$ cat src/rtl/nn_pkg.sv
// Shared types and fixed-point helpers for the sequential dense layer.
// NN_SAT_EN selects saturating narrowing; otherwise results wrap to WIDTH bits.
package nn_pkg;

  localparam int NN_WIDTH = 32;
  localparam int NN_FRAC  = 16;
  localparam int NN_MAXW  = 256;

  typedef enum logic [1:0] {IDLE, MAC, DONE} state_t;

  function automatic logic signed [NN_MAXW-1:0] nn_relu(input logic signed [NN_MAXW-1:0] r);
    return (r < 0) ? '0 : r;
  endfunction

  // Result is sign-extended from bit width-1 so callers can simply truncate.
  function automatic logic signed [NN_MAXW-1:0] nn_narrow(input logic signed [NN_MAXW-1:0] r,
                                                          input int width);
`ifdef NN_SAT_EN
    logic signed [NN_MAXW-1:0] one;
    logic signed [NN_MAXW-1:0] hi;
    logic signed [NN_MAXW-1:0] lo;
    one = 1;
    hi  = (one <<< (width - 1)) - one;
    lo  = ~hi;
    if (r > hi) return hi;
    if (r < lo) return lo;
    return r;
`else
    return (r <<< (NN_MAXW - width)) >>> (NN_MAXW - width);
`endif
  endfunction

endpackage

$ cat src/rtl/nn_mac.sv
// Registered signed multiply-accumulate: acc <= load ? load_val : en ? acc + a*b : acc.
// sum exposes acc + a*b so a finished neuron can be captured on the same edge it completes.
module nn_mac #(
  parameter int WIDTH = 32,
  parameter int ACC_W = 66
) (
  input  logic                    clk,
  input  logic                    rst_n,
  input  logic                    load,
  input  logic signed [ACC_W-1:0] load_val,
  input  logic                    en,
  input  logic signed [WIDTH-1:0] a,
  input  logic signed [WIDTH-1:0] b,
  output logic signed [ACC_W-1:0] sum
);

  localparam int PW = 2 * WIDTH;

  logic signed [PW-1:0]    prod;
  logic signed [ACC_W-1:0] acc_d, acc_q;

  always_comb begin
    prod = PW'(a) * PW'(b);
    sum  = acc_q + ACC_W'(prod);
  end

  always_comb begin
    acc_d = acc_q;
    if (load)    acc_d = load_val;
    else if (en) acc_d = sum;
  end

  always_ff @(posedge clk or negedge rst_n) begin
    if (!rst_n) acc_q <= '0;
    else        acc_q <= acc_d;
  end

endmodule

$ cat src/rtl/nn_seq_dense_layer.sv
// Sequential dense layer out = act(W*x + b), one product per cycle on a shared MAC.
// Narrowing saturates when NN_SAT_EN is defined, wraps otherwise.
module nn_seq_dense_layer
  import nn_pkg::*;
#(
  parameter int WIDTH = NN_WIDTH,
  parameter int FRAC  = NN_FRAC,
  parameter int NIN   = 2,
  parameter int NOUT  = 16,
  parameter int ACT   = 1,
  parameter logic [WIDTH*NIN*NOUT-1:0] WEIGHTS_FLAT = '0,
  parameter logic [WIDTH*NOUT-1:0]     BIAS_FLAT    = '0
) (
  input  logic                   clk,
  input  logic                   rst_n,
  input  logic                   in_valid,
  output logic                   in_ready,
  input  logic [WIDTH*NIN-1:0]   in_vec,
  output logic                   out_valid,
  input  logic                   out_ready,
  output logic [WIDTH*NOUT-1:0]  out_vec,
  output logic                   busy
);

  localparam int ACC_W = 2 * WIDTH + $clog2(NIN + 1);
  localparam int IW    = (NOUT > 1) ? $clog2(NOUT) : 1;
  localparam int JW    = (NIN > 1) ? $clog2(NIN) : 1;

  state_t                  state_q, state_d;
  logic [IW-1:0]           i_q, i_d;
  logic [JW-1:0]           j_q, j_d;
  logic [WIDTH*NIN-1:0]    x_q, x_d;
  logic [WIDTH*NOUT-1:0]   out_q, out_d;

  logic signed [WIDTH-1:0]   w_sel, x_sel, b_sel, narrowed;
  logic signed [ACC_W-1:0]   sum, load_val, r_full;
  logic signed [NN_MAXW-1:0] r_act;
  logic                      load, en;
  int                        bi;

  // Bias for the neuron that starts next: b[0] on accept, b[i+1] on neuron roll-over.
  always_comb begin
    bi       = (state_q == IDLE || i_q == IW'(NOUT - 1)) ? 0 : int'(i_q) + 1;
    w_sel    = WEIGHTS_FLAT[(NOUT*NIN - (int'(i_q)*NIN + int'(j_q)))*WIDTH - 1 -: WIDTH];
    x_sel    = x_q[int'(j_q)*WIDTH +: WIDTH];
    b_sel    = BIAS_FLAT[(NOUT - 1 - bi)*WIDTH +: WIDTH];
    load_val = ACC_W'(b_sel) <<< FRAC;
    r_full   = sum >>> FRAC;
    r_act    = (ACT != 0) ? nn_relu(NN_MAXW'(r_full)) : NN_MAXW'(r_full);
    narrowed = WIDTH'(nn_narrow(r_act, WIDTH));
  end

  nn_mac #(.WIDTH(WIDTH), .ACC_W(ACC_W)) u_mac (
    .clk      (clk),
    .rst_n    (rst_n),
    .load     (load),
    .load_val (load_val),
    .en       (en),
    .a        (w_sel),
    .b        (x_sel),
    .sum      (sum)
  );

  always_comb begin
    state_d = state_q;
    i_d     = i_q;
    j_d     = j_q;
    x_d     = x_q;
    out_d   = out_q;
    load    = 1'b0;
    en      = 1'b0;
    case (state_q)
      IDLE: begin
        if (in_valid) begin
          x_d     = in_vec;
          i_d     = '0;
          j_d     = '0;
          load    = 1'b1;
          state_d = MAC;
        end
      end
      MAC: begin
        en = 1'b1;
        if (j_q == JW'(NIN - 1)) begin
          out_d[int'(i_q)*WIDTH +: WIDTH] = narrowed;
          if (i_q == IW'(NOUT - 1)) begin
            state_d = DONE;
          end else begin
            i_d  = i_q + IW'(1);
            j_d  = '0;
            load = 1'b1;
          end
        end else begin
          j_d = j_q + JW'(1);
        end
      end
      DONE: begin
        if (out_ready) state_d = IDLE;
      end
      default: state_d = IDLE;
    endcase
  end

  always_ff @(posedge clk or negedge rst_n) begin
    if (!rst_n) begin
      state_q <= IDLE;
      i_q     <= '0;
      j_q     <= '0;
      x_q     <= '0;
      out_q   <= '0;
    end else begin
      state_q <= state_d;
      i_q     <= i_d;
      j_q     <= j_d;
      x_q     <= x_d;
      out_q   <= out_d;
    end
  end

  assign in_ready  = (state_q == IDLE);
  assign out_valid = (state_q == DONE);
  assign busy      = (state_q == MAC);
  assign out_vec   = out_q;

endmodule

$ cat config.mk
export PLATFORM = asap7
export DESIGN_NAME = nn_seq_dense_layer
export DESIGN_NICKNAME = d
export VERILOG_FILES = /design/src/rtl/nn_pkg.sv /design/src/rtl/nn_mac.sv /design/src/rtl/nn_seq_dense_layer.sv
export SDC_FILE = /design/constraint.sdc
export NUM_CORES = 1
export LEC_CHECK = 0
export BUFFER_PORTS_ARGS = -buffer_cell BUFx2_ASAP7_75t_R
export CELL_PAD_IN_SITES_DETAIL_PLACEMENT = 0
export CELL_PAD_IN_SITES_GLOBAL_PLACEMENT = 1
export CORE_MARGIN = 2.5
export CORE_UTILIZATION = 29
export CORNER = BC
export CTS_CLUSTER_DIAMETER = 30
export CTS_CLUSTER_SIZE = 14
export DETAILED_ROUTE_END_ITERATION = 8
export PLACE_DENSITY = 0.67
export SYNTH_ARGS = -nofsm -noshare
export SYNTH_HDL_FRONTEND = slang
export SYNTH_SLANG_ARGS = --single-unit
$ cat constraint.sdc
# times in ps, capacitances in fF
create_clock -name clk -period 320 [get_ports clk]
set_input_delay 48 -clock clk [delete_from_list [all_inputs] [get_ports clk]]
set_output_delay 48 -clock clk [all_outputs]
set_load 2 [all_outputs]
==> metrics.sh, run 1 <==
FP.DIEAREA_UM2=1610
PIN_COUNT=583
TOTAL_STANDARD_CELL_AREA_AFTER_SYNTHESIS_UM2=357
CTS_HTREE_LEVELS=2
RR_ENDPOINT='out_vec[389]'
GP_ROUTABILITY_CONGESTION=0.571
PLACEMENTROWS=129
TRACK_USAGE=0.0906
SYN_AREA_CELL_UM2=0.145
TIMING.CRITICAL_PATH.CELLS='BUFx6f > BUFx3 > OR5x2 > BUFx6f > NOR2x1 > AO21x1'
ANT_NETS=0
FINAL_COUNT_OF_HOLD_TIMING_VIOLATIONS=0
ROUTE.VIAS.TOTAL=26923
FIRST_PASS_ITERATION_COUNT_OF_THE_DETAILED_ROUTER=4
SYNTH-SEQ-CELLS=552
WORST_R2R_PATH_DEPTH=6
SYNTH_SEQ_AREA_SHARE=0.585
POST_ROUTE_CELLS_DRIVE_ABOVE_1_SHARE=0.274
DRCVIOLATIONCOUNT=0
CP_DATA_REQUIRED_TIME_PS=377
CTS_TREE='built'
FIN_TNS_SETUP_PS=0
WIRE_PER_INST_UM=3.30
TIMING.CLOCK.SKEW_PS=8.65
TIGHTEST_SLEW_PS=215
VIA_PER_INST=7.06
WORSTHOLDENDPOINT='state_q[1]'
DETAILED_PLACE_HPWL_UM=9070
SLEW-LIMIT-HEADROOM=0.327
FLOW.AREA_GROWTH_FROM_SYNTHESIS_PCT=22.4
CRITPATHKIND='flip-flop to flip-flop'
DESIGN.FINAL.NETS=3558
CLKLATENCYLATEPIN_PS=76
GRT_OVERFLOW_TOTAL=0
TIMING_MAX_TRANSITION_VIOLATIONS_FINAL=0
MIN_DELAY_PATH_DEPTH=5
DETAIL_ROUTE.ITER0.VIOLATIONS=606
CORE_AREA_UM2=1220
POWER.DENSITY_nW_PER_UM2=17500
POSTCTSSETUPBUFFERS=0
FINAL.MIN_CLOCK_PERIOD_PS=282
GRT_MAX_DEGREE=83
BUFFERS_FROM_CLOCK_ROOT_TO_SINK_AT_MOST=3
CRIT_PATH_MAX_FANOUT=47
GRT_PASS1_VIAS=22558
CLK_TRANSITION_REPORTED_PATHS_PS=10
POSTSYNTHCELLCOUNT=2466
HOLD_START='out_ready'
REG2REG_SLACK_PS=38
R2R-START='i_q[2]'
CLOCK_SINK_COUNT=552
RSZ0062_AT_GRT='false'
CRIT_PATH_START_KIND='flip-flop'
WL_UM=12600
CRITICAL_PATH.STARTPOINT='i_q[2]'
DOMINANT_CELL_TYPE_BY_COUNT_ON_THE_CRITICAL_PATH='BUFx6f'
DIE_WIDTH_UM=40.1
TIMING.HOLD.WORST.CLASS='input pin to flip-flop'
DIE_HEIGHT_UM=40.1
COUNT_OF_INPUT_AND_OUTPUT_BUFFERS=518
LAYOUT.CELLS.MOST_COMMON_LIST='INVx1, DFFASRHQNx1, TIEHIx1'
N_ANTENNA_CELL=0
ACHIEVABLE_FREQUENCY_MHz=3540
POST_SYNTH_NUM_CELL_TYPES=31
CP_PEAK_STAGE_DELAY_PS=52
GRT_FIRST_PASS_WIRELENGTH_UM=17100
CRITICAL_PATH.SLOWEST_CELL='OR5x2'
FINALPOWER_W=0.00765
CTS_BUFFERS=45
NFILLCELLS=6193
CTS_ROOT_BUF='BUFx8'
POST-ROUTE-PERIOD-UTIL=0.882
CP.ARRIVAL_PS=339
SYNTH-WARNING-COUNT=1
VDD_IR_DROP_MAX_mV=6.29
OUTCOME='finished clean'
SETUP_VIOL_COUNT_FINAL=0
INITIAL_UTILIZATION=0.293
STATIC-LEAKAGE-POWER_nW=210
SETUP.WORST_PATH.END_CLASS='flip-flop'
MAX_CAP_VIOLATIONS=0
==> worst max path at each step <==
stage	slack [ps]	depth (start not counted)	endpoint
finish	38	6	out_vec[389]
global route	25	3	busy
CTS	33	3	busy
detailed placement	58	5	out_vec[101]
global placement	58	5	out_vec[361]
floorplan	122	7	out_vec[378]
==> cell type report <==
type | instances | area, um2 | area share
Multi-Input combinational cell | 1183 | 110 | 0.251
Clock inverter | 1 | 0.321 | 0.000733
Sequential cell | 552 | 209 | 0.478
Clock buffer | 45 | 13.7 | 0.0313
Timing Repair Buffer | 602 | 46.5 | 0.106
Inverter | 554 | 24.3 | 0.0555
Tie cell | 552 | 24.1 | 0.0552
Tap cell | 323 | 9.42 | 0.0215
==> synthesized netlist by cell type (all sizes together) <==
library cell / n / share of area
OR5: 7 / 0.0023
AND2: 93 / 0.023
NAND3: 1 / 0.00045
OAI21: 45 / 0.015
AND3: 103 / 0.025
AND4: 22 / 0.0063
AOI21: 1 / 0.00033
DFFASRHQN: 552 / 0.59
AO21: 323 / 0.079
XNOR2: 1 / 0.00045
OR3: 145 / 0.035
NOR3: 1 / 0.00045
TIEHI: 1 / 0.00012
OAI22: 1 / 0.00041
OA21: 199 / 0.057
OA33: 1 / 0.00041
NAND2: 40 / 0.0098
INV: 554 / 0.068
OR4: 46 / 0.013
AND5: 2 / 0.00065
NOR2: 139 / 0.035
AO32: 9 / 0.0029
AO221: 1 / 0.00041
OR2: 3 / 0.00073
BUF: 176 / 0.039
==> registers in the layout, indices dropped and copies added, names as in the netlist <==
signal,count
state_q,2
i_q,4
out_vec,512
u_mac.acc_q,33
j_q,1
==> report_power, final <==
group / internal [W] / total, W / switching [W]
registers: 0.00231 / 0.00244 / 0.000135
clock network: 0.00121 / 0.00219 / 0.000971
logic: 0.00112 / 0.00302 / 0.00190
total: 0.00464 / 0.00765 / 0.00300
==> kinds of logic after synthesis <==
kind of cell           after synthesis  share of synthesized area
buffers and inverters              730                      0.107
AND/OR/NAND/NOR                    602                      0.152
AO/OA/AOI/OAI                      580                      0.155
flip-flops                         552                      0.585
XOR/XNOR                             1                   0.000449
other                                1                   0.000122
==> worst max-delay path, delay by kind of cell (launching register included) <==
| kind | cells | cell delay [ps] |
|---|---|---|
| compound gates | 1 | 14 |
| simple gates | 2 | 69 |
| flops | 1 | 45 |
| buf+inv | 3 | 87 |
==> what timing repair did <==
item,in CTS,in global routing
hold endpoints to repair,49,0
gates resized for setup,0,0
hold buffers,6,0
setup endpoints to repair,0,0
==> per-stage QoR <==
stage	setup WS (ps)	util	std cells	hold slack [ps]	area, um2
after floorplan	122	-	3017	31.1	382
after global placement	57.7	0.347	3760	37.8	423
after detailed placement	58.1	0.347	3760	38.0	423
after CTS	32.7	0.358	3812	6.78	438
after global routing	25.3	0.358	3812	8.32	438
final	37.9	0.358	3812	15.3	438
==> routing by layer <==
layer	vias to the layer above	routed length (um)	part of all wire	GRT usage
M7	-	0	0	0
M6	0	5	0.00040	0
M5	2	340	0.027	0.0152
M4	282	2040	0.16	0.0586
M3	1950	5350	0.43	0.162
M2	15512	4840	0.39	0.211
M1	9177	-	-	-
(Power assumes the default switching activity.)
==> run 2: changes to the inputs <==
--- a/config.mk
+++ b/config.mk
@@ -15,6 +15,7 @@
 export CTS_CLUSTER_SIZE = 14
 export DETAILED_ROUTE_END_ITERATION = 8
 export PLACE_DENSITY = 0.67
+export RECOVER_POWER = 100
 export SYNTH_ARGS = -nofsm -noshare
 export SYNTH_HDL_FRONTEND = slang
 export SYNTH_SLANG_ARGS = --single-unit
==> run 2 against run 1 <==
Clock power about the same. Combinational power is 1% lower. Die area did not move. First-iteration DRC count is 13% higher. Sequential share of layout area increased by 0.19 points. Largest power group unchanged.
==> metrics.sh, run 2 (synthesized netlist as in run 1, its figures left out) <==
PIN_COUNT=583
DESIGN.FINAL.NETS=3558
GP_ROUTABILITY_CONGESTION=0.571
TRACK_USAGE=0.0906
R2R-START='i_q[2]'
FIRST_PASS_ITERATION_COUNT_OF_THE_DETAILED_ROUTER=4
CTS_TREE='built'
LAYOUT.CELLS.MOST_COMMON_LIST='BUFx2, INVx1, DFFASRHQNx1, TIEHIx1, AO21x1'
LAYOUT.CELLS.MOST_COMMON='BUFx2'
CRIT_PATH_MAX_FANOUT=47
CTS.REPAIR.RESIZED=0
OUTCOME='finished clean'
SWITCHING_POWER_W=0.00300
GRT_FIRST_PASS_WIRELENGTH_UM=17100
MAX_CAP_VIOLATIONS=0
GRT_MAX_DEGREE=83
SETUP.WORST_PATH.END_CLASS='flip-flop'
N_ANTENNA_CELL=0
CLK_TRANSITION_REPORTED_PATHS_PS=11
CRITICAL_PATH.SLOWEST_CELL='OR5x2'
CTS_BUFFERS=45
TIMING.HOLD.WORST.CLASS='input pin to flip-flop'
CP_DATA_REQUIRED_TIME_PS=377
VIA_PER_INST=7.07
CTS_HTREE_LEVELS=2
NFILLCELLS=6225
SLEW-LIMIT-HEADROOM=0.0670
DETAIL_ROUTE.ITER0.VIOLATIONS=686
BUFFERS_FROM_CLOCK_ROOT_TO_SINK_AT_MOST=3
WIRELENGTH_M2_UM=4830
COUNT_OF_INPUT_AND_OUTPUT_BUFFERS=518
CP.ARRIVAL_PS=355
M4_WIRELENGTH_UM=2050
CTS_ROOT_BUF='BUFx8'
DIE_HEIGHT_UM=40.1
POST_ROUTE_CELLS_DRIVE_ABOVE_1_SHARE=0.273
INITIAL_UTILIZATION=0.293
FLOW.AREA_GROWTH_FROM_SYNTHESIS_PCT=21.9
CRITICAL_PATH.STARTPOINT='i_q[2]'
POWER.SHARE.CLOCK=0.287
FINISH.INSTANCE_AREA_UM2=436
LARGEST_REGISTER_FF_COUNT=512
CELLINTERNALPOWER_W=0.00461
HOLDBUFCOUNTCTS=6
GRT_PASS1_VIAS=22558
STATIC-LEAKAGE-POWER_nW=207
DRCVIOLATIONCOUNT=0
TIMING.CRITICAL_PATH.CELLS='BUFx6f > BUFx2 > OR5x2 > BUFx6f > NOR2x1 > AO21x1'
DETAILED_PLACE_HPWL_UM=9070
ANT_NETS=0
PLACEMENTROWS=129
VDD_IR_DROP_MAX_mV=6.31
CRITPATHKIND='flip-flop to flip-flop'
DIE_WIDTH_UM=40.1
SHARE_COMB_OF_TOTAL_POWER=0.392
HOLD_START='out_ready'
RSZ0062_AT_GRT='false'
CP_PEAK_STAGE_DELAY_PS=57
ROUTE.VIAS.TOTAL=26948
FINALPOWER_W=0.00762
CLKLATENCYLATEPIN_PS=76
ACHIEVABLE_FREQUENCY_MHz=3360
TIMING_MAX_TRANSITION_VIOLATIONS_FINAL=0
PLACE_AREA_UM2=423
FP.DIEAREA_UM2=1610
CORE_AREA_UM2=1220
CLOCK_SINK_COUNT=552
TIGHTEST_SLEW_PS=299
SEQUENTIALPOWERSHARE=0.321
POSTCTSSETUPBUFFERS=0
POST-ROUTE-PERIOD-UTIL=0.931
SETUP_VIOL_COUNT_FINAL=0
M3WIRELENGTH_UM=5370
FINAL.MIN_CLOCK_PERIOD_PS=298
CRIT_PATH_START_KIND='flip-flop'
FINAL_COUNT_OF_HOLD_TIMING_VIOLATIONS=0
SWITCHING_SHARE=0.394
WIRE_PER_INST_UM=3.30
FINAL_CORE_UTILIZATION=0.357
TIMING.CLOCK.SKEW_PS=8.72
POWER.DENSITY_nW_PER_UM2=17500
WL_UM=12600
DOMINANT_CELL_TYPE_BY_COUNT_ON_THE_CRITICAL_PATH='BUFx6f'
GRT_OVERFLOW_TOTAL=0
FIN_TNS_SETUP_PS=0
[run 2: cell count changes in the layout (fill, tap and decap cells not counted)]
cell,previous run,this run
BUFx2,523,571
BUFx3,59,22
INVx2,2,1
BUFx6f,18,9
INVx1,552,553
OR5x1,4,5
NOR2x1,136,137
OR5x2,3,2
BUFx24,1,0
BUFx8,6,5
NOR2x2,3,2
[run 2: through the flow]
step | hold slack (ps) | cells | setup WS [ps]
2_1_floorplan | 31.1 | 3017 | 122
3_3_place_gp | 37.8 | 3760 | 57.7
3_5_place_dp | 38.0 | 3760 | 58.1
4_1_cts | 6.78 | 3812 | 32.7
5_1_grt | 8.32 | 3812 | 14.0
6_report | 14.9 | 3812 | 22.1
[run 2: worst paths after layout]
kind                                 to  slack (ps)  cells after the start
max                        out_vec[389]          22                      6
min                          state_q[1]          15                      5
max reg2reg                out_vec[389]          22                      6
min reg2reg                out_vec[184]          38                      1
max in group asynchronous  out_vec[349]          91                      4
min in group asynchronous  out_vec[152]          52                      3
[run 2: per-layer routing]
layer,track usage,vias to the layer above,part of all wire
M6,0,0,0
M2,0.211,15479,0.38
M5,0.0152,4,0.027
M7,0,-,0
M3,0.162,2009,0.43
M1,-,9177,-
M4,0.0586,279,0.16
[run 2: critical path: cells and delay by family (launching register included)]
family	cells	cell delay, ps
buffers and inverters	3	97
and+or+nand+nor	2	74
DFF	1	45
AOI/OAI and AO/OA	1	14
[run 2: cell type report]
cell class | instances | area [um2] | area share
clock inverters | 1 | 0.321 | 0.000736
well taps | 323 | 9.42 | 0.0216
tie cells | 552 | 24.1 | 0.0554
flip-flops and latches | 552 | 209 | 0.480
repair buffers | 602 | 44.9 | 0.103
clock buffers | 45 | 13.7 | 0.0314
multi-input cells | 1183 | 110 | 0.252
inverters | 554 | 24.2 | 0.0556
[run 2: power groups by stage]
stage	Sequential, W	Combinational, W	Clock (W)
2_1_floorplan	0.00245	0.00221	0
3_5_place_dp	0.00248	0.00304	0
6_report	0.00244	0.00298	0.00219
3_3_place_gp	0.00248	0.00304	0
5_1_grt	0.00246	0.00313	0.00229
4_1_cts	0.00244	0.00305	0.00221
==> run 3: changes to the inputs <==
--- a/config.mk
+++ b/config.mk
@@ -9,12 +9,12 @@
 export CELL_PAD_IN_SITES_DETAIL_PLACEMENT = 0
 export CELL_PAD_IN_SITES_GLOBAL_PLACEMENT = 1
 export CORE_MARGIN = 2.5
-export CORE_UTILIZATION = 29
+export CORE_UTILIZATION = 48
 export CORNER = BC
 export CTS_CLUSTER_DIAMETER = 30
 export CTS_CLUSTER_SIZE = 14
 export DETAILED_ROUTE_END_ITERATION = 8
-export PLACE_DENSITY = 0.67
+export PLACE_DENSITY = 0.95
 export RECOVER_POWER = 100
 export SYNTH_ARGS = -nofsm -noshare
 export SYNTH_HDL_FRONTEND = slang
==> run 3 against run 2 <==
Global-route usage is 2.9 points higher. Wire length fell by 14%. Register-to-register slack got worse by 11 ps. Critical path depth is the same. Critical path type unchanged.
==> metrics.sh, run 3 (synthesized netlist as in run 1, its figures left out) <==
INITIAL_UTILIZATION=0.486
FIRST_PASS_ITERATION_COUNT_OF_THE_DETAILED_ROUTER=4
RSZ0062_AT_GRT='false'
SETUP_VIOL_COUNT_FINAL=0
ANT_NETS=0
CRITICAL_PATH.STARTPOINT='i_q[0]'
PLACEMENTROWS=100
SEQCELLAREA_UM2=209
CTS_TREE='built'
DETAIL_ROUTE.ITER0.VIOLATIONS=853
DIE_HEIGHT_UM=32.3
SLEW-LIMIT-HEADROOM=0.105
TRACK_USAGE=0.120
FIN_TNS_SETUP_PS=0
DESIGN.FINAL.NETS=3544
DRCVIOLATIONCOUNT=0
WORSTHOLDENDPOINT='state_q[1]'
CTS_BUFFERS=45
GRT_MAX_DEGREE=68
OUTCOME='finished clean'
CORE_AREA_UM2=735
NFILLCELLS=3942
FLOW.AREA_GROWTH_FROM_SYNTHESIS_PCT=20.9
GRT_FIRST_PASS_WIRELENGTH_UM=15200
TIGHTEST_SLEW_PS=286
R2R-START='i_q[0]'
FP.DIEAREA_UM2=1040
DIE_WIDTH_UM=32.3
STATIC-LEAKAGE-POWER_nW=205
FINAL.MIN_CLOCK_PERIOD_PS=309
CLOCK_SINK_COUNT=552
GP_ROUTABILITY_CONGESTION=0.579
CTS.REPAIR.RESIZED=0
ROUTE.VIAS.TOTAL=27050
PIN_COUNT=583
FINISH.INSTANCE_AREA_UM2=432
CP.ARRIVAL_PS=372
WORST_R2R_PATH_DEPTH=6
COUNT_OF_INPUT_AND_OUTPUT_BUFFERS=518
SETUP.WORST_PATH.END_CLASS='flip-flop'
CTS_HTREE_LEVELS=2
RR_ENDPOINT='out_vec[72]'
REG2REG_SLACK_PS=11
CRIT_PATH_MAX_FANOUT=66
CTS_ROOT_BUF='BUFx8'
PLACE_AREA_UM2=420
CLKLATENCYLATEPIN_PS=73
CRIT_PATH_START_KIND='flip-flop'
DETAILED_PLACE_HPWL_UM=7840
TIMING.CLOCK.SKEW_PS=7.51
MULTI_INPUT_COMB_AREA_UM2=110
POWER.DENSITY_nW_PER_UM2=17400
BUFFERS_FROM_CLOCK_ROOT_TO_SINK_AT_MOST=3
LAYOUT.CELLS.MOST_COMMON='BUFx2'
LARGEST_REGISTER_FF_COUNT=512
MIN_DELAY_PATH_DEPTH=4
FINAL_CORE_UTILIZATION=0.588
VIA_PER_INST=7.26
MAX_CAP_VIOLATIONS=0
GRT_PASS1_VIAS=22776
CP_DATA_REQUIRED_TIME_PS=384
TIMING_MAX_TRANSITION_VIOLATIONS_FINAL=0
POST-ROUTE-PERIOD-UTIL=0.965
POST_ROUTE_CELLS_DRIVE_ABOVE_1_SHARE=0.270
N_ANTENNA_CELL=0
FINAL_COUNT_OF_HOLD_TIMING_VIOLATIONS=0
CLK_TRANSITION_REPORTED_PATHS_PS=11
GRT_OVERFLOW_TOTAL=0
ACHIEVABLE_FREQUENCY_MHz=3240
LAYOUT.CELLS.MOST_COMMON_LIST='BUFx2, INVx1, DFFASRHQNx1, TIEHIx1, AO21x1'
HOLD_START='out_ready'
VDD_IR_DROP_MAX_mV=9.77
WIRE_PER_INST_UM=2.91
TIMING.HOLD.WORST.CLASS='input pin to flip-flop'
WL_UM=10900
CRITPATHKIND='flip-flop to flip-flop'
[run 3: worst max-delay path, cell delays in order, from the launching register on]
cell         delay (ps)
DFFASRHQNx1          58
BUFx2                32
AND3x1               23
XNOR2x2              29
BUFx3                36
OR4x1                45
OA21x2               14
[run 3: layer usage]
| metal | part of all wire | up-vias | global-route usage | wire length (um) |
|---|---|---|---|---|
| M7 | 0 | - | 0 | 0 |
| M6 | 0.00074 | 2 | 0 | 8 |
| M5 | 0.041 | 6 | 0.0259 | 440 |
| M4 | 0.19 | 371 | 0.0706 | 2010 |
| M3 | 0.45 | 2502 | 0.228 | 4920 |
| M2 | 0.32 | 15020 | 0.267 | 3470 |
| M1 | - | 9149 | - | - |
[run 3: timing repair]
item | CTS | global route
hold buffers | 4 | 0
hold endpoints to repair | 57 | 0
setup buffers | 0 | 0
[run 3: stage by stage]
stage                     hold WS, ps  total power (W)  std cells  worst slack (ps)
after floorplan                  31.1          0.00466       3017               122
after detailed placement         38.0          0.00541       3676              61.2
after global placement           37.9          0.00539       3676              62.6
after CTS                        1.63          0.00755       3726              41.2
after global routing             2.63          0.00773       3726              17.7
final                            6.34          0.00751       3726              11.3
[run 3: worst max path at each step]
stage	cells past startpoint	slack (ps)	endpoint
after floorplan	7	122	out_vec[378]
after global placement	7	63	out_vec[239]
after detailed placement	7	61	out_vec[231]
after CTS	3	41	busy
after global routing	5	18	out_vec[359]
final	6	11	out_vec[72]
[run 3: layout make-up]
cell class                 count  area share
clock buffer                  45      0.0317
clock inverter                 1    0.000742
inverter                     554      0.0561
multi-input combinational   1183       0.254
sequential                   552       0.484
tap                          251      0.0169
tie                          552      0.0559
timing repair buffer         588       0.101
[run 3: power breakdown]
part / leakage, nW / switching (W) / total [W] / internal, W
Sequential: 57.3 / 0.000142 / 0.00245 / 0.00231
Combinational: 134 / 0.00182 / 0.00290 / 0.00108
Clock: 13.9 / 0.000947 / 0.00216 / 0.00121
